<file path="src/rtl/cpu_pkg.sv">
// cpu_pkg: shared definitions for the multicycle CPU control sequencer.
//   state_e    - sequencer FSM states
//   OP_*       - opcode values of instr[15:13]
//   ALU_ADD    - ALU operation driven for every non-R-type instruction
package cpu_pkg;

  typedef enum logic [2:0] {
    S_IDLE   = 3'd0,
    S_FETCH  = 3'd1,
    S_DECODE = 3'd2,
    S_EXEC   = 3'd3,
    S_MEM    = 3'd4,
    S_WB     = 3'd5,
    S_HALT   = 3'd6
  } state_e;

  localparam logic [2:0] OP_RTYPE   = 3'b000;
  localparam logic [2:0] OP_ADDI    = 3'b001;
  localparam logic [2:0] OP_LOAD    = 3'b010;
  localparam logic [2:0] OP_STORE   = 3'b011;
  localparam logic [2:0] OP_BEQ     = 3'b100;
  localparam logic [2:0] OP_JMP     = 3'b101;
  localparam logic [2:0] OP_HALT    = 3'b110;
  localparam logic [2:0] OP_ILLEGAL = 3'b111;

  localparam logic [2:0] ALU_ADD = 3'b000;

endpackage

</file>
<file path="src/rtl/seq_decode.sv">
// seq_decode: combinational opcode classifier for cpu_sequencer.
// Ports:
//   opcode     in  3 : instr[15:13]
//   is_load    out 1 : LOAD
//   is_store   out 1 : STORE
//   is_branch  out 1 : BEQ
//   is_jump    out 1 : JMP
//   uses_imm   out 1 : ALU B operand is the immediate (ADDI/LOAD/STORE)
//   writes_reg out 1 : instruction ends with a register write-back
//   is_halt    out 1 : HALT
//   is_illegal out 1 : reserved opcode 111
module seq_decode
  import cpu_pkg::*;
(
  input  logic [2:0] opcode,
  output logic       is_load,
  output logic       is_store,
  output logic       is_branch,
  output logic       is_jump,
  output logic       uses_imm,
  output logic       writes_reg,
  output logic       is_halt,
  output logic       is_illegal
);

  always_comb begin
    // NOTE: every output gets a default before the case so no latch is inferred.
    is_load    = 1'b0;
    is_store   = 1'b0;
    is_branch  = 1'b0;
    is_jump    = 1'b0;
    uses_imm   = 1'b0;
    writes_reg = 1'b0;
    is_halt    = 1'b0;
    is_illegal = 1'b0;
    case (opcode)
      OP_RTYPE:   writes_reg = 1'b1;
      OP_ADDI: begin
        uses_imm   = 1'b1;
        writes_reg = 1'b1;
      end
      OP_LOAD: begin
        is_load    = 1'b1;
        uses_imm   = 1'b1;
        writes_reg = 1'b1;
      end
      OP_STORE: begin
        is_store = 1'b1;
        uses_imm = 1'b1;
      end
      OP_BEQ:     is_branch  = 1'b1;
      OP_JMP:     is_jump    = 1'b1;
      OP_HALT:    is_halt    = 1'b1;
      OP_ILLEGAL: is_illegal = 1'b1;
    endcase
  end

endmodule

</file>
<file path="src/rtl/cpu_sequencer.sv">
// cpu_sequencer: multicycle control sequencer for the 16-bit-instruction CPU.
// Owns PC and IR and walks each instruction through FETCH/DECODE/EXEC/MEM/WB.
// All outputs come straight from flops (Moore): each output flop is loaded
// with the value belonging to the state being entered.
// Optional feature: define CPU_SEQ_PERF_CNT_EN to add cycle_cnt/retire_cnt.
// Ports:
//   CLK, RESET        in      : divided clock, async active-high reset
//   start             in  1   : leave IDLE (ignored elsewhere)
//   imem_ready        in  1   : fetch done, imem_rdata valid this cycle
//   imem_rdata        in  16  : fetched instruction
//   dmem_ready        in  1   : data access done
//   zero              in  1   : ALU zero flag, used in EXEC for BEQ
//   pc                out PC_W: current instruction word address
//   instr             out 16  : instruction register
//   imem_req          out 1   : instruction fetch request
//   dmem_read/write   out 1   : data memory requests
//   alu_src           out 1   : ALU B operand = immediate
//   reg_write         out 1   : register file write enable (one cycle)
//   mem_to_reg        out 1   : write-back data from memory
//   alu_ctrl          out 3   : instr[12:10] for R-type, ALU_ADD otherwise
//   cycle_cnt         out 32  : (CPU_SEQ_PERF_CNT_EN) active cycles
//   retire_cnt        out 32  : (CPU_SEQ_PERF_CNT_EN) completed instructions
//   halted, illegal   out 1   : status
module cpu_sequencer
  import cpu_pkg::*;
#(
  parameter int PC_W  = 32,
  parameter int IMM_W = 10
) (
  input  logic            CLK,
  input  logic            RESET,
  input  logic            start,
  input  logic            imem_ready,
  input  logic [15:0]     imem_rdata,
  input  logic            dmem_ready,
  input  logic            zero,
  output logic [PC_W-1:0] pc,
  output logic [15:0]     instr,
  output logic            imem_req,
  output logic            dmem_read,
  output logic            dmem_write,
  output logic            alu_src,
  output logic            reg_write,
  output logic            mem_to_reg,
  output logic [2:0]      alu_ctrl,
`ifdef CPU_SEQ_PERF_CNT_EN
  output logic [31:0]     cycle_cnt,
  output logic [31:0]     retire_cnt,
`endif
  output logic            halted,
  output logic            illegal
);

  localparam logic [PC_W-1:0] PC_ONE = PC_W'(1);

  state_e          state_q, state_d;
  logic [PC_W-1:0] pc_q, pc_d;
  logic [15:0]     ir_q, ir_d;
  logic            imem_req_q, imem_req_d;
  logic            dmem_read_q, dmem_read_d;
  logic            dmem_write_q, dmem_write_d;
  logic            alu_src_q, alu_src_d;
  logic            reg_write_q, reg_write_d;
  logic            mem_to_reg_q, mem_to_reg_d;
  logic [2:0]      alu_ctrl_q, alu_ctrl_d;
  logic            halted_q, halted_d;
  logic            illegal_q, illegal_d;

  logic is_load, is_store, is_branch, is_jump;
  logic uses_imm, writes_reg, is_halt, is_illegal;

  seq_decode u_decode (
    .opcode     (ir_q[15:13]),
    .is_load    (is_load),
    .is_store   (is_store),
    .is_branch  (is_branch),
    .is_jump    (is_jump),
    .uses_imm   (uses_imm),
    .writes_reg (writes_reg),
    .is_halt    (is_halt),
    .is_illegal (is_illegal)
  );

  logic [PC_W-1:0] imm_sext, pc_inc, pc_target;
  assign imm_sext  = {{(PC_W-IMM_W){ir_q[IMM_W-1]}}, ir_q[IMM_W-1:0]};
  assign pc_inc    = pc_q + PC_ONE;
  assign pc_target = pc_inc + imm_sext;  // wraps silently modulo 2^PC_W

  always_comb begin
    state_d   = state_q;
    pc_d      = pc_q;
    ir_d      = ir_q;
    illegal_d = illegal_q;

    case (state_q)
      S_IDLE:   if (start) state_d = S_FETCH;
      S_FETCH: begin
        if (imem_ready) begin
          ir_d    = imem_rdata;
          state_d = S_DECODE;
        end
      end
      S_DECODE: begin
        if (is_halt) begin
          state_d = S_HALT;
        end else if (is_illegal) begin
          state_d   = S_HALT;
          illegal_d = 1'b1;
        end else begin
          state_d = S_EXEC;
        end
      end
      S_EXEC: begin
        if (is_branch) begin
          pc_d    = zero ? pc_target : pc_inc;
          state_d = S_FETCH;
        end else if (is_jump) begin
          pc_d    = pc_target;
          state_d = S_FETCH;
        end else if (is_load || is_store) begin
          state_d = S_MEM;
        end else begin
          state_d = S_WB;
        end
      end
      S_MEM: begin
        if (dmem_ready) begin
          if (is_load) begin
            state_d = S_WB;
          end else begin
            pc_d    = pc_inc;
            state_d = S_FETCH;
          end
        end
      end
      S_WB: begin
        pc_d    = pc_inc;
        state_d = S_FETCH;
      end
      S_HALT:   state_d = S_HALT;
      default:  state_d = S_IDLE;
    endcase

    // Output flops take the value of the state being entered. IR only changes
    // on FETCH->DECODE, so decoding ir_q is correct for EXEC/MEM/WB entries;
    // alu_ctrl follows the new IR so it is correct from DECODE onwards.
    imem_req_d   = (state_d == S_FETCH);
    alu_src_d    = (state_d == S_EXEC) && uses_imm;
    dmem_read_d  = (state_d == S_MEM) && is_load;
    dmem_write_d = (state_d == S_MEM) && is_store;
    reg_write_d  = (state_d == S_WB) && writes_reg;
    mem_to_reg_d = (state_d == S_WB) && is_load;
    halted_d     = (state_d == S_HALT);
    alu_ctrl_d   = (ir_d[15:13] == OP_RTYPE) ? ir_d[12:10] : ALU_ADD;
  end

  always_ff @(posedge CLK or posedge RESET) begin
    if (RESET) begin
      state_q      <= S_IDLE;
      pc_q         <= '0;
      ir_q         <= '0;
      imem_req_q   <= 1'b0;
      dmem_read_q  <= 1'b0;
      dmem_write_q <= 1'b0;
      alu_src_q    <= 1'b0;
      reg_write_q  <= 1'b0;
      mem_to_reg_q <= 1'b0;
      alu_ctrl_q   <= ALU_ADD;
      halted_q     <= 1'b0;
      illegal_q    <= 1'b0;
    end else begin
      // NOTE: non-blocking so every flop samples the pre-edge values together.
      state_q      <= state_d;
      pc_q         <= pc_d;
      ir_q         <= ir_d;
      imem_req_q   <= imem_req_d;
      dmem_read_q  <= dmem_read_d;
      dmem_write_q <= dmem_write_d;
      alu_src_q    <= alu_src_d;
      reg_write_q  <= reg_write_d;
      mem_to_reg_q <= mem_to_reg_d;
      alu_ctrl_q   <= alu_ctrl_d;
      halted_q     <= halted_d;
      illegal_q    <= illegal_d;
    end
  end

  assign pc         = pc_q;
  assign instr      = ir_q;
  assign imem_req   = imem_req_q;
  assign dmem_read  = dmem_read_q;
  assign dmem_write = dmem_write_q;
  assign alu_src    = alu_src_q;
  assign reg_write  = reg_write_q;
  assign mem_to_reg = mem_to_reg_q;
  assign alu_ctrl   = alu_ctrl_q;
  assign halted     = halted_q;
  assign illegal    = illegal_q;

`ifdef CPU_SEQ_PERF_CNT_EN
  logic [31:0] cycle_cnt_q, cycle_cnt_d;
  logic [31:0] retire_cnt_q, retire_cnt_d;

  always_comb begin
    cycle_cnt_d  = cycle_cnt_q;
    retire_cnt_d = retire_cnt_q;
    if (state_q != S_IDLE && state_q != S_HALT) cycle_cnt_d = cycle_cnt_q + 32'd1;
    // An instruction retires when control returns to FETCH from a work state.
    if (state_d == S_FETCH &&
        (state_q == S_EXEC || state_q == S_MEM || state_q == S_WB)) begin
      retire_cnt_d = retire_cnt_q + 32'd1;
    end
  end

  always_ff @(posedge CLK or posedge RESET) begin
    if (RESET) begin
      cycle_cnt_q  <= '0;
      retire_cnt_q <= '0;
    end else begin
      cycle_cnt_q  <= cycle_cnt_d;
      retire_cnt_q <= retire_cnt_d;
    end
  end

  assign cycle_cnt  = cycle_cnt_q;
  assign retire_cnt = retire_cnt_q;
`endif

endmodule

</file>
<file path="config.mk">
export PLATFORM = ihp-sg13g2
export DESIGN_NAME = cpu_sequencer
export DESIGN_NICKNAME = d
export VERILOG_FILES = /design/src/rtl/cpu_pkg.sv /design/src/rtl/seq_decode.sv /design/src/rtl/cpu_sequencer.sv
export SDC_FILE = /design/constraint.sdc
export NUM_CORES = 1
export LEC_CHECK = 0
export ABC_AREA = 1
export BUFFER_PORTS_ARGS = -buffer_cell sg13g2_buf_2
export CAP_MARGIN = 20
export CELL_PAD_IN_SITES_DETAIL_PLACEMENT = 0
export CELL_PAD_IN_SITES_GLOBAL_PLACEMENT = 1
export CORE_UTILIZATION = 47
export DETAILED_ROUTE_END_ITERATION = 8
export HOLD_SLACK_MARGIN = 0.1
export PLACE_DENSITY = 0.95
export SYNTH_ARGS = -nofsm -noshare
export SYNTH_HDL_FRONTEND = slang
export SYNTH_SLANG_ARGS = --single-unit
export TNS_END_PERCENT = 30
</file>
<file path="constraint.sdc">
create_clock -name CLK -period 5.3 [get_ports CLK]
set_input_delay 0.795 -clock CLK [delete_from_list [all_inputs] [get_ports CLK]]
set_output_delay 0.795 -clock CLK [all_outputs]
set_load 0.05 [all_outputs]
</file>
**Word-level counts from Yosys, hierarchy flattened**

Cells that the tools add are included.

- Add/subtract/negate cells: 2
- Mux-type cells: 27
- Equal/unequal tests: 21
- Reductions and logical operators: 15
- Bitwise gates (word level): 1

Operators by type and width:

| operator | count |
|---|---|
| 32-bit 2-to-1 mux | 5 |
| 32-bit one-hot mux with 3 select lines | 1 |
| 32-bit by 1-bit adder with 32-bit output (second input constant) | 1 |
| 32-bit adder | 1 |
| 16-bit 2-to-1 mux | 2 |
| 3-bit == test (second input constant) | 10 |
| 3-bit 2-to-1 mux | 9 |
| 3-bit one-hot mux with 7 select lines | 1 |
| 3-bit by 2-bit == test with 1-bit output (second input constant) | 5 |
| 3-bit by 1-bit == test with 1-bit output (second input constant) | 3 |
| 3-bit logical NOT | 3 |
| 1-bit 2-to-1 mux | 9 |
| 3-bit OR reduction | 2 |
| 1-bit logical AND | 5 |
| 2-bit inequality test (second input constant) | 2 |
| 4-bit AND reduction | 1 |
| 3-bit inequality test (second input constant) | 1 |
| 3-bit AND reduction | 1 |
| 3-bit nonzero test | 1 |
| 2-bit AND reduction | 1 |
| 1-bit logical OR | 1 |
| 1-bit inverter | 1 |

- Output and inout port bits: 59
- Word-level logic and storage cells: 79
- Bits in registers: 62

**Logic depth before layout (Yosys ltp)**

Gate-level depths: netlist of run 1.

- Depth in word-level cells: 9
- Mapped depth: 39
- Depth with buffers taken out: 38

**Hierarchy**

A second synthesis of run 1 with hierarchy kept.

- Cells, all modules: 650
- Area, all modules: 8,286.3 um2

By module, submodules not included:

| module | seq. area each (um2) | cells an instance | instances | area an instance (um2) |
|---|---|---|---|---|
| cpu_sequencer | 3,037.3 | 636 | 1 | 8,141.2 |
| seq_decode | 0.0 | 14 | 1 | 145.2 |

**Worst setup path before layout of run 1**

No wires, ideal clock.

- Path type: reg2reg
- Start: register pc_q[0], in the netlist pc[0]
- End: register pc_q[31], in the netlist pc[31]
- Buffers on the path: 1
- Setup slack: 1.900 ns
- Clock period less this slack: 3.400 ns
- Arrival: 3.282 ns
- Stages on the path, launching flop included: 40
- Path through: dfrbpq_1 buf_8 nand3_1 nor2_2 nand2_2 nor2_2 inv_2 nor3_2 nand2_2 nor2_2 nand2_2 nor2_2 nand2_2 nor2_2 nand2_2 nor2_2 nand2_2 nor2_2 (+4 left out) nand3_1 nor2_2 nand2_2 nor2_2 nand2_2 nor2_2 a21oi_1 nand2b_2 xnor2_1 nand2_2 nor2_1 nor2_1 nand2_1 nand2_2 nand3_1 nand2_1 nand3_1 nand2_1

- Word-level cells in the longest chain between the ends: 5
- Elaborated cells on any way between the ends: 8
- Classes of those cells: 2 x add/sub; 6 x mux

Ends and longest elaborated chain:

| what | RTL line | text |
|---|---|---|
| from (decl) | cpu_sequencer.sv:57 | `logic [PC_W-1:0] pc_q, pc_d;` |
| from (signal assigned) | cpu_sequencer.sv:174 | `pc_q <= pc_d;` |
| 32-bit by 1-bit adder with 32-bit output * | cpu_sequencer.sv:86 | `assign pc_inc = pc_q + PC_ONE;` |
| 32-bit adder | cpu_sequencer.sv:87 | `assign pc_target = pc_inc + imm_sext;` |
| 32-bit 2-to-1 mux (on tied branches) | cpu_sequencer.sv:117, cpu_sequencer.sv:115 |  |
| 32-bit 2-to-1 mux | cpu_sequencer.sv:114 | `if (is_branch) begin` |
| 32-bit one-hot mux with 3 select lines * | cpu_sequencer.sv:95 | `case (state_q)` |

Every way passes the cells marked *; elsewhere a longest branch is shown, timed or not. The select of a mux whose other input is x is not followed.
A chain may end at the register's enable or synchronous reset.

**Worst setup path after layout of run 1**

Same ends and word-level chain as after synthesis.

==> results of run 1 <==
## cell usage in the layout, fill, tap and decap left out, types with 8 or more instances in the layout
cell,n
nor2_1,81
xnor2_1,59
nor2_2,14
dfrbpq_1,62
nor2b_1,8
nand2_1,64
a21oi_1,55
nand2_2,13
nand2b_1,11
o21ai_1,71
buf_1,37
buf_2,80
inv_1,85
nand3_1,24
xor2_1,10
buf_8,16
## worst reg2reg max path, delay by kind of cell, from the launching register on
family	cells	stage delay, ps
compound gates	1	80
buf+inv	1	50
simple gates	35	2980
flops	1	260
xor+xnor	1	140
## per-layer routing
layer   vias up  global-route usage
Metal2     1806              0.1998
Metal1     2208                   -
Metal3       70              0.1243
Metal5        -                   0
Metal4        0                   0
## final cells by class
| class | instances | area (µm²) |
|---|---|---|
| fillers | 955 | 6980 |
| inverters | 85 | 466.3 |
| multi-input cells | 438 | 4226 |
| flip-flops and latches | 62 | 3037 |
| repair buffers | 117 | 994.3 |
| clock buffers | 17 | 391.9 |
| clock inverters | 2 | 10.89 |
## power breakdown
part           internal, mW  switching [mW]
combinational         0.621            1.17
clock                 0.228           0.136
sequential            0.922           0.106
total                  1.77            1.42
## cells by family after synthesis
logic type | Yosys count
flip-flops | 62
AO/OA/AOI/OAI | 133
multiplexers | 4
AND/OR/NAND/NOR | 232
XOR/XNOR | 69
buffers and inverters | 107
## path summary, 6_finish.rpt
kind | startpoint | end
worst max register to register | pc[0] | pc[31]
worst min-delay path | illegal | illegal
worst min register to register | illegal | illegal
max in group asynchronous | RESET | pc[13]
min in group asynchronous | RESET | pc[3]
worst max-delay path | pc[0] | pc[31]
==> impl_metrics.csv, run 1 <==
group,metric,value,unit
run_status,status,"finished, violations left",
run_status,violations,"fanout limit",
synthesis,synth_cell_types,27,
timing,setup_viol,0,
clocking,cts_resized,0,
power_and_ir_drop,vdd_drop_max,4.366,mV
synthesis,synth_area_leader_cell,"dfrbpq_1",
setup_path,reg2reg_depth,38,
timing,drv_fanout,1,
placement,post-place-ws,1725,ps
clocking,insertion_delay,330,ps
detailed_routing,wirelength,15.12,mm
detailed_routing,drc,0,
detailed_routing,wl_per_cell,20.97,µm
setup_path,crit_family,"simple AND/OR/NAND/NOR gates",
placement,place_area,8724,µm²
grt,overflow,0,
grt,grt_pass1_vias,4157,
grt,grtUsageTotal,0.07904,
power_and_ir_drop,powerDensity,349.2,nW/µm²
placement,dp_cells,702,
timing,tns,0,ps
placement,dp_hpwl,12.16,mm
cells_and_area,syn_to_final_growth,15.39,%
setup_path,critPathSlowestCell,"dfrbpq_1",
detailed_routing,route.metal4.wl,321,µm
detailed_routing,wl_metal3,6.699,mm
worst_hold_path,hold-path-cell-count,1,
clocking,ctsHoldBuffers,0,
grt,antenna_found_initial,0,
timing,maxSlewHeadroom,0.8688,
timing,setup_slack,1692,ps
clocking,postCtsSetupRepairBufs,0,
synthesis,yosys-top-cells-area,"dfrbpq_1, xnor2_1, o21ai_1",
detailed_routing,via_per_inst,5.664,
synthesis,syn_area_per_cell,13.03,µm²
clocking,cts-buffers-inserted,17,
detailed_routing,first_pass_iters,4,
power_and_ir_drop,finalPower,3.187,mW
timing,fmax,277.2,MHz
setup_path,required,5510,ps
timing,skew,3.407,ps
detailed_routing,metal2Wirelength,8.096,mm
synthesis,synthFlopType,"dfrbpq_1",
synthesis,yosysSeqAreaShare,0.3840,
die,die_h,164.7,µm
worst_hold_path,hold_path_class,"reg -> reg",
die,dieWidth,164.7,µm
timing,final_max_slew_viol_count,0,
die,core.rowCount,33,
synthesis,ys_seq_elements,62,
setup_path,r2r_slack,1690,ps
setup_path,path_depth,38,
die,taps,0,
grt,grt_max_degree,17,
setup_path,worst-endpoint-arrival,3820,ps
cells_and_area,final_area,9126,µm²
clocking,tritoncts,"done",
timing,fin_hold_ws,294.5,ps
placement,port_buffers,80,
die,core_area,16110,µm²
clocking,htreeDepth,4,
detailed_routing,top_layer_used,"Metal4",
timing,period_share,0.6807,
synthesis,synth_compound_area_frac,0.1551,
timing,period_minus_slack,3608,ps
clocking,cts_sinks,62,
synthesis,synthesis.instances,607,
cells_and_area,n_antenna_cell,0,
timing,worstMarginPinSlew,329.0,ps
setup_path,critPathMaxStageDelay,260,ps
die,initial_core_util,0.4910,
synthesis,synth_common_cells,"inv_1, nor2_1, o21ai_1, nand2_1, dfrbpq_1",
synthesis,synth_top_area_share,0.3840,
detailed_routing,vias,4084,
cells_and_area,final_nets,743,
clocking,clk_pin_slew_worst_paths,30,ps
cells_and_area,final_layout_size_suffix_gt1_frac,0.1775,
synthesis,synth.area.mux_share,0.009177,
synthesis,ys_warn_count,1,
cells_and_area,fin_cells,721,
cells_and_area,largest_reg_flops,32,
grt,grt_pass1_wl,24.84,mm
timing,rsz0062_at_grt,"no",
clocking,cts_root_buf,"buf_4",
setup_path,endpoint_kind,"flip-flop",
synthesis,syn_area,7909,µm²
job,drv_cap,0,
die,dieArea,27130,µm²
synthesis,synth_comb_area_leader,"simple AND/OR/NAND/NOR gates",
synthesis,synth_most_common_cell,"inv_1",
synthesis,synth_fp_nets,629,
power_and_ir_drop,leakage,476.7,nW
cells_and_area,utilization,0.5666,
detailed_routing,ant_nets,0,
detailed_routing,drt_iter0_markers,215,
setup_path,worst-path-buf-inv,1,
synthesis,synth_xor_area_frac,0.1266,
setup_path,critPathKind,"reg -> reg",
synthesis,synthSimpleGateAreaFrac,0.2434,
die,pin_count,81,
setup_path,cp_max_fo,7,
setup_path,cp-start-kind,"flip-flop",
timing,final_hold_viol_count,0,
clocking,cts.path.max_buffers,2,
placement,globalplace.congestion,0.5277,
No activity file was read; power rests on OpenSTA's default activity.
==> run 2: changes to the inputs <==
--- a/config.mk
+++ b/config.mk
@@ -10,10 +10,10 @@
 export CAP_MARGIN = 20
 export CELL_PAD_IN_SITES_DETAIL_PLACEMENT = 0
 export CELL_PAD_IN_SITES_GLOBAL_PLACEMENT = 1
-export CORE_UTILIZATION = 47
+export CORE_UTILIZATION = 44
 export DETAILED_ROUTE_END_ITERATION = 8
 export HOLD_SLACK_MARGIN = 0.1
-export PLACE_DENSITY = 0.95
+export PLACE_DENSITY = 0.92
 export SYNTH_ARGS = -nofsm -noshare
 export SYNTH_HDL_FRONTEND = slang
 export SYNTH_SLANG_ARGS = --single-unit
==> constraint.sdc (replaced) <==
create_clock -name CLK -period 3.4 [get_ports CLK]
set_input_delay 0.51 -clock CLK [delete_from_list [all_inputs] [get_ports CLK]]
set_output_delay 0.51 -clock CLK [all_outputs]
set_load 0.05 [all_outputs]
==> impl_metrics.csv, run 2 (synthesis results as in run 1) <==
group,metric,value,unit
setup_path,worst-endpoint-arrival,3610,ps
timing,drv_fanout,1,
placement,port_buffers,80,
power_and_ir_drop,p_seq_frac,0.307,
timing,worstMarginPinSlew,282.4,ps
cells_and_area,final_cell_mix,"inv_1, buf_1, buf_2, nor2_1, o21ai_1",
grt,grt_pass1_vias,4216,
detailed_routing,wirelength,16.20,mm
die,dieArea,28580,µm²
timing,fin_hold_ws,287.8,ps
worst_hold_path,hold_path_class,"reg -> reg",
clocking,htreeDepth,4,
detailed_routing,route.metal4.wl,520,µm
die,die_h,169.1,µm
die,initial_core_util,0.4480,
power_and_ir_drop,vdd_drop_max,5.863,mV
setup_path,cp_max_fo,3,
run_status,status,"finished, violations left",
die,taps,0,
power_and_ir_drop,clock_power_share,0.110,
job,drv_cap,0,
placement,dp_hpwl,12.08,mm
detailed_routing,wl_per_cell,21.01,µm
grt,antenna_found_initial,0,
detailed_routing,first_pass_iters,4,
power_and_ir_drop,pwr-share-comb,0.584,
die,dieWidth,169.1,µm
worst_hold_path,min_from,"illegal",
detailed_routing,wl_metal3,7.085,mm
cells_and_area,fillCellCount,1044,
setup_path,r2r-start,"pc[0]",
detailed_routing,metal2Wirelength,8.591,mm
setup_path,startpoint,"pc[0]",
grt,grt_pass1_wl,25.16,mm
cells_and_area,register_area,3041,µm²
cells_and_area,final_layout_size_suffix_gt1_frac,0.2023,
cells_and_area,largest_reg_flops,32,
timing,fmax,294.4,MHz
setup_path,endpoint_kind,"flip-flop",
cells_and_area,syn_to_final_growth,21.20,%
placement,globalplace.congestion,0.5311,
timing,period_minus_slack,3396,ps
setup_path,critPathSlowestCell,"dfrbpq_2",
run_status,violations,"fanout limit",
grt,overflow,0,
cells_and_area,multiInputGateArea,4313,µm²
clocking,cts_root_buf,"buf_4",
clocking,insertion_delay,330,ps
clocking,cts-buffers-inserted,17,
power_and_ir_drop,p_int,2.897,mW
die,core.rowCount,35,
timing,maxSlewHeadroom,0.8874,
setup_path,critPathKind,"reg -> reg",
clocking,clk_pin_slew_worst_paths,30,ps
detailed_routing,drc,0,
timing,tns,0,ps
die,pin_count,81,
clocking,ctsHoldBuffers,0,
power_and_ir_drop,leakage,551.0,nW
timing,period_share,0.9989,
power_and_ir_drop,switching_share,0.4451,
clocking,tritoncts,"done",
timing,final_max_slew_viol_count,0,
clocking,cts_sinks,62,
detailed_routing,via_per_inst,5.532,
detailed_routing,ant_nets,0,
power_and_ir_drop,powerDensity,544.7,nW/µm²
cells_and_area,final_common_cell,"inv_1",
setup_path,critPathMaxStageDelay,190,ps
die,core_area,17650,µm²
setup_path,cp-start-kind,"flip-flop",
clocking,cts.path.max_buffers,2,
cells_and_area,final_nets,793,
grt,grtUsageTotal,0.07544,
power_and_ir_drop,switchingPower,2.324,mW
timing,skew,4.893,ps
detailed_routing,vias,4265,
timing,final_hold_viol_count,0,
timing,setup_viol,0,
cells_and_area,n_antenna_cell,0,
setup_path,required,3610,ps
detailed_routing,drt_iter0_markers,231,
timing,rsz0062_at_grt,"yes",
grt,grt_max_degree,17,
==> run 2: final cells by class <==
class | count | area share
clock buffers | 17 | 0.04089
clock inverters | 2 | 0.001136
inverters | 85 | 0.04865
multi-input cells | 438 | 0.4499
flip-flops and latches | 62 | 0.3172
repair buffers | 167 | 0.1422
==> run 2: metrics by stage <==
stage | utilization | power (mW) | std cells | setup slack, ps | cell area [µm²]
6_report | 0.5430 | 5.221 | 771 | 3.797 | 9585
2_1_floorplan | - | 3.776 | 607 | -0.2307 | 7909
4_1_cts | 0.5186 | 4.999 | 725 | 20.21 | 9155
5_1_grt | 0.5430 | 5.631 | 771 | -347.7 | 9585
3_5_place_dp | 0.4946 | 4.397 | 703 | -20.44 | 8731
3_3_place_gp | 0.4946 | 4.330 | 703 | 116.8 | 8731
==> run 2: worst paths after layout <==
path,endpoint,cells after the start,slack (ps)
setup / recovery,pc[31],38,4
hold / removal,illegal,1,290
setup reg to reg,pc[31],38,4
hold reg to reg,illegal,1,290
max in group asynchronous,pc[9],5,2060
min in group asynchronous,alu_ctrl[0],2,510
==> run 2: worst max-delay path: cells and delay by family, from the launching register on <==
family	cells	cell delay, ps
flops	1	190
compound gates	1	80
buf+inv	1	40
xor+xnor	1	120
simple gates	35	2840
==> run 2: timing repair <==
item	CTS	global route
pin swaps	1	32
endpoints found under the setup margin	1	7
resized for setup	0	28
setup buffers	3	46
==> run 2: power groups by stage <==
stage                     clock network [mW]  logic (mW)  registers [mW]
final                                  0.572        3.05            1.60
after floorplan                            0        1.73            2.04
after global placement                     0        2.73            1.60
after global routing                   0.622        3.37            1.64
after CTS                              0.585        2.81            1.61
after detailed placement                   0        2.78            1.61
==> run 2: layer usage <==
layer | track usage | vias to the layer above | part of all wire
Metal2 | 0.1809 | 1858 | 0.53
Metal3 | 0.1258 | 101 | 0.44
Metal5 | 0 | - | 0
Metal1 | - | 2306 | -
Metal4 | 0.0007983 | 0 | 0.032
==> run 3: changes to the inputs <==
--- a/config.mk
+++ b/config.mk
@@ -10,6 +10,7 @@
 export CAP_MARGIN = 20
 export CELL_PAD_IN_SITES_DETAIL_PLACEMENT = 0
 export CELL_PAD_IN_SITES_GLOBAL_PLACEMENT = 1
+export CORE_ASPECT_RATIO = 0.5
 export CORE_UTILIZATION = 44
 export DETAILED_ROUTE_END_ITERATION = 8
 export HOLD_SLACK_MARGIN = 0.1
==> constraint.sdc (replaced) <==
create_clock -name CLK -period 3.3 [get_ports CLK]
set_input_delay 0.495 -clock CLK [delete_from_list [all_inputs] [get_ports CLK]]
set_output_delay 0.495 -clock CLK [all_outputs]
set_load 0.05 [all_outputs]
==> impl_metrics.csv, run 3 (synthesis results as in run 1) <==
group,metric,value,unit
grt,grt_pass1_vias,4242,
detailed_routing,wirelength,15.51,mm
detailed_routing,wl_per_cell,20.49,µm
placement,place_area,8745,µm²
setup_path,worst-endpoint-arrival,3430,ps
setup_path,required,3470,ps
grt,antenna_found_initial,0,
timing,final_hold_viol_count,0,
grt,grt_pass1_wl,24.52,mm
detailed_routing,metal2Wirelength,8.379,mm
worst_hold_path,hold_path_class,"reg -> reg",
timing,setup_viol,0,
grt,grtUsageTotal,0.07021,
detailed_routing,drc,0,
setup_path,path_depth,37,
detailed_routing,route.metal4.wl,362,µm
die,pin_count,81,
power_and_ir_drop,powerDensity,580.8,nW/µm²
cells_and_area,fin_cells,757,
cells_and_area,fillCellCount,985,
cells_and_area,final_area,9883,µm²
cells_and_area,final_cell_mix,"inv_1, buf_2, nor2_1, o21ai_1, buf_1",
timing,period_share,0.9864,
detailed_routing,first_pass_iters,4,
timing,rsz0062_at_grt,"yes",
placement,port_buffers,80,
cells_and_area,largest_reg_flops,32,
timing,setup_slack,45.02,ps
clocking,cts_sinks,62,
timing,skew,6.880,ps
grt,overflow,0,
setup_path,endpoint_kind,"flip-flop",
clocking,htreeDepth,4,
placement,globalplace.congestion,0.5042,
setup_path,cp-start-kind,"flip-flop",
grt,grt_max_degree,17,
run_status,status,"finished, violations left",
clocking,clk_pin_slew_worst_paths,30,ps
power_and_ir_drop,finalPower,5.740,mW
cells_and_area,final_layout_size_suffix_gt1_frac,0.2232,
run_status,violations,"fanout limit",
detailed_routing,via_per_inst,5.449,
timing,drv_fanout,1,
detailed_routing,drt_iter0_markers,160,
worst_hold_path,hold-path-cell-count,1,
power_and_ir_drop,leakage,511.3,nW
placement,dp_cells,705,
cells_and_area,syn_to_final_growth,24.96,%
setup_path,crit_family,"simple AND/OR/NAND/NOR gates",
setup_path,crit_top_cell,"nor2_2",
setup_path,critPathKind,"reg -> reg",
job,drv_cap,0,
die,dieArea,29150,µm²
clocking,ctsHoldBuffers,0,
setup_path,critPathMaxStageDelay,180,ps
timing,tns,0,ps
die,core.rowCount,24,
timing,fmax,307.2,MHz
detailed_routing,ant_nets,0,
cells_and_area,utilization,0.5760,
placement,dp_hpwl,11.97,mm
clocking,insertion_delay,290,ps
power_and_ir_drop,vdd_drop_max,7.406,mV
clocking,cts.path.max_buffers,2,
setup_path,reg2reg_depth,37,
timing,final_max_slew_viol_count,0,
die,initial_core_util,0.4610,
clocking,tritoncts,"done",
timing,fin_hold_ws,282.8,ps
detailed_routing,wl_metal3,6.760,mm
setup_path,cp_max_fo,3,
timing,worstMarginPinSlew,345.7,ps
setup_path,worst-path-buf-inv,1,
detailed_routing,vias,4125,
die,die_h,129.8,µm
timing,period_minus_slack,3255,ps
clocking,cts_root_buf,"buf_8",
setup_path,critPathSlowestCell,"dfrbpq_2",
die,taps,0,
die,dieWidth,224.6,µm
die,core_area,17160,µm²
clocking,cts-buffers-inserted,17,
timing,maxSlewHeadroom,0.8621,
placement,post-place-ws,-39.77,ps
cells_and_area,final_nets,779,
cells_and_area,n_antenna_cell,0,
[run 3: cell count changes in the layout (fill, tap and decap cells not counted), moves of 2 or more]
cell     previous run  this run
a21oi_2             2         0
buf_1              84        70
nand2_2            27        40
buf_16              0        16
buf_8              16         1
inv_1              85        83
inv_2               2         4
nand2_1            50        37
a21oi_1            53        55
[run 3: final timing paths]
path | from | slack (ps) | end
min in group asynchronous | RESET | 530 | alu_ctrl[2]
hold / removal | illegal | 280 | illegal
max in group asynchronous | RESET | 2040 | pc[10]
setup / recovery | pc[2] | 50 | pc[31]
hold reg to reg | illegal | 280 | illegal
setup reg to reg | pc[2] | 50 | pc[31]
[run 3: final cells by class]
| class | instances | area (µm²) | area share |
|---|---|---|---|
| Multi-Input combinational cell | 438 | 4353 | 0.4404 |
| Clock inverter | 2 | 10.89 | 0.001102 |
| Sequential cell | 62 | 3039 | 0.3075 |
| Timing Repair Buffer | 153 | 1261 | 0.1276 |
| Inverter | 85 | 469.9 | 0.04755 |
| Clock buffer | 17 | 749.3 | 0.07582 |
[run 3: worst reg2reg max path: cells and delay by family, from the launching register on]
family,cells,stage delay [ps]
flip-flops,1,180
XOR/XNOR,1,110
buffers and inverters,1,50
AND/OR/NAND/NOR,35,2800
[run 3: timing repair]
item                       CTS  global route
resized for setup            1            40
pin swaps                    4            34
setup endpoints to repair    2             8
setup buffers                8            26
[run 3: metal layers]
layer   vias to the layer above  global-route usage  part of all wire
Metal1                     2272                   -                 -
Metal2                     1788              0.1715              0.54
Metal3                       63              0.1154              0.44
Metal4                        2                   0             0.023
Metal5                        -                   0           0.00058
[run 3: power by group]
part           switching, mW  total [mW]  internal, mW
clock network          0.275        1.00         0.726
registers              0.159        1.64          1.48
logic                   2.00        3.10          1.10
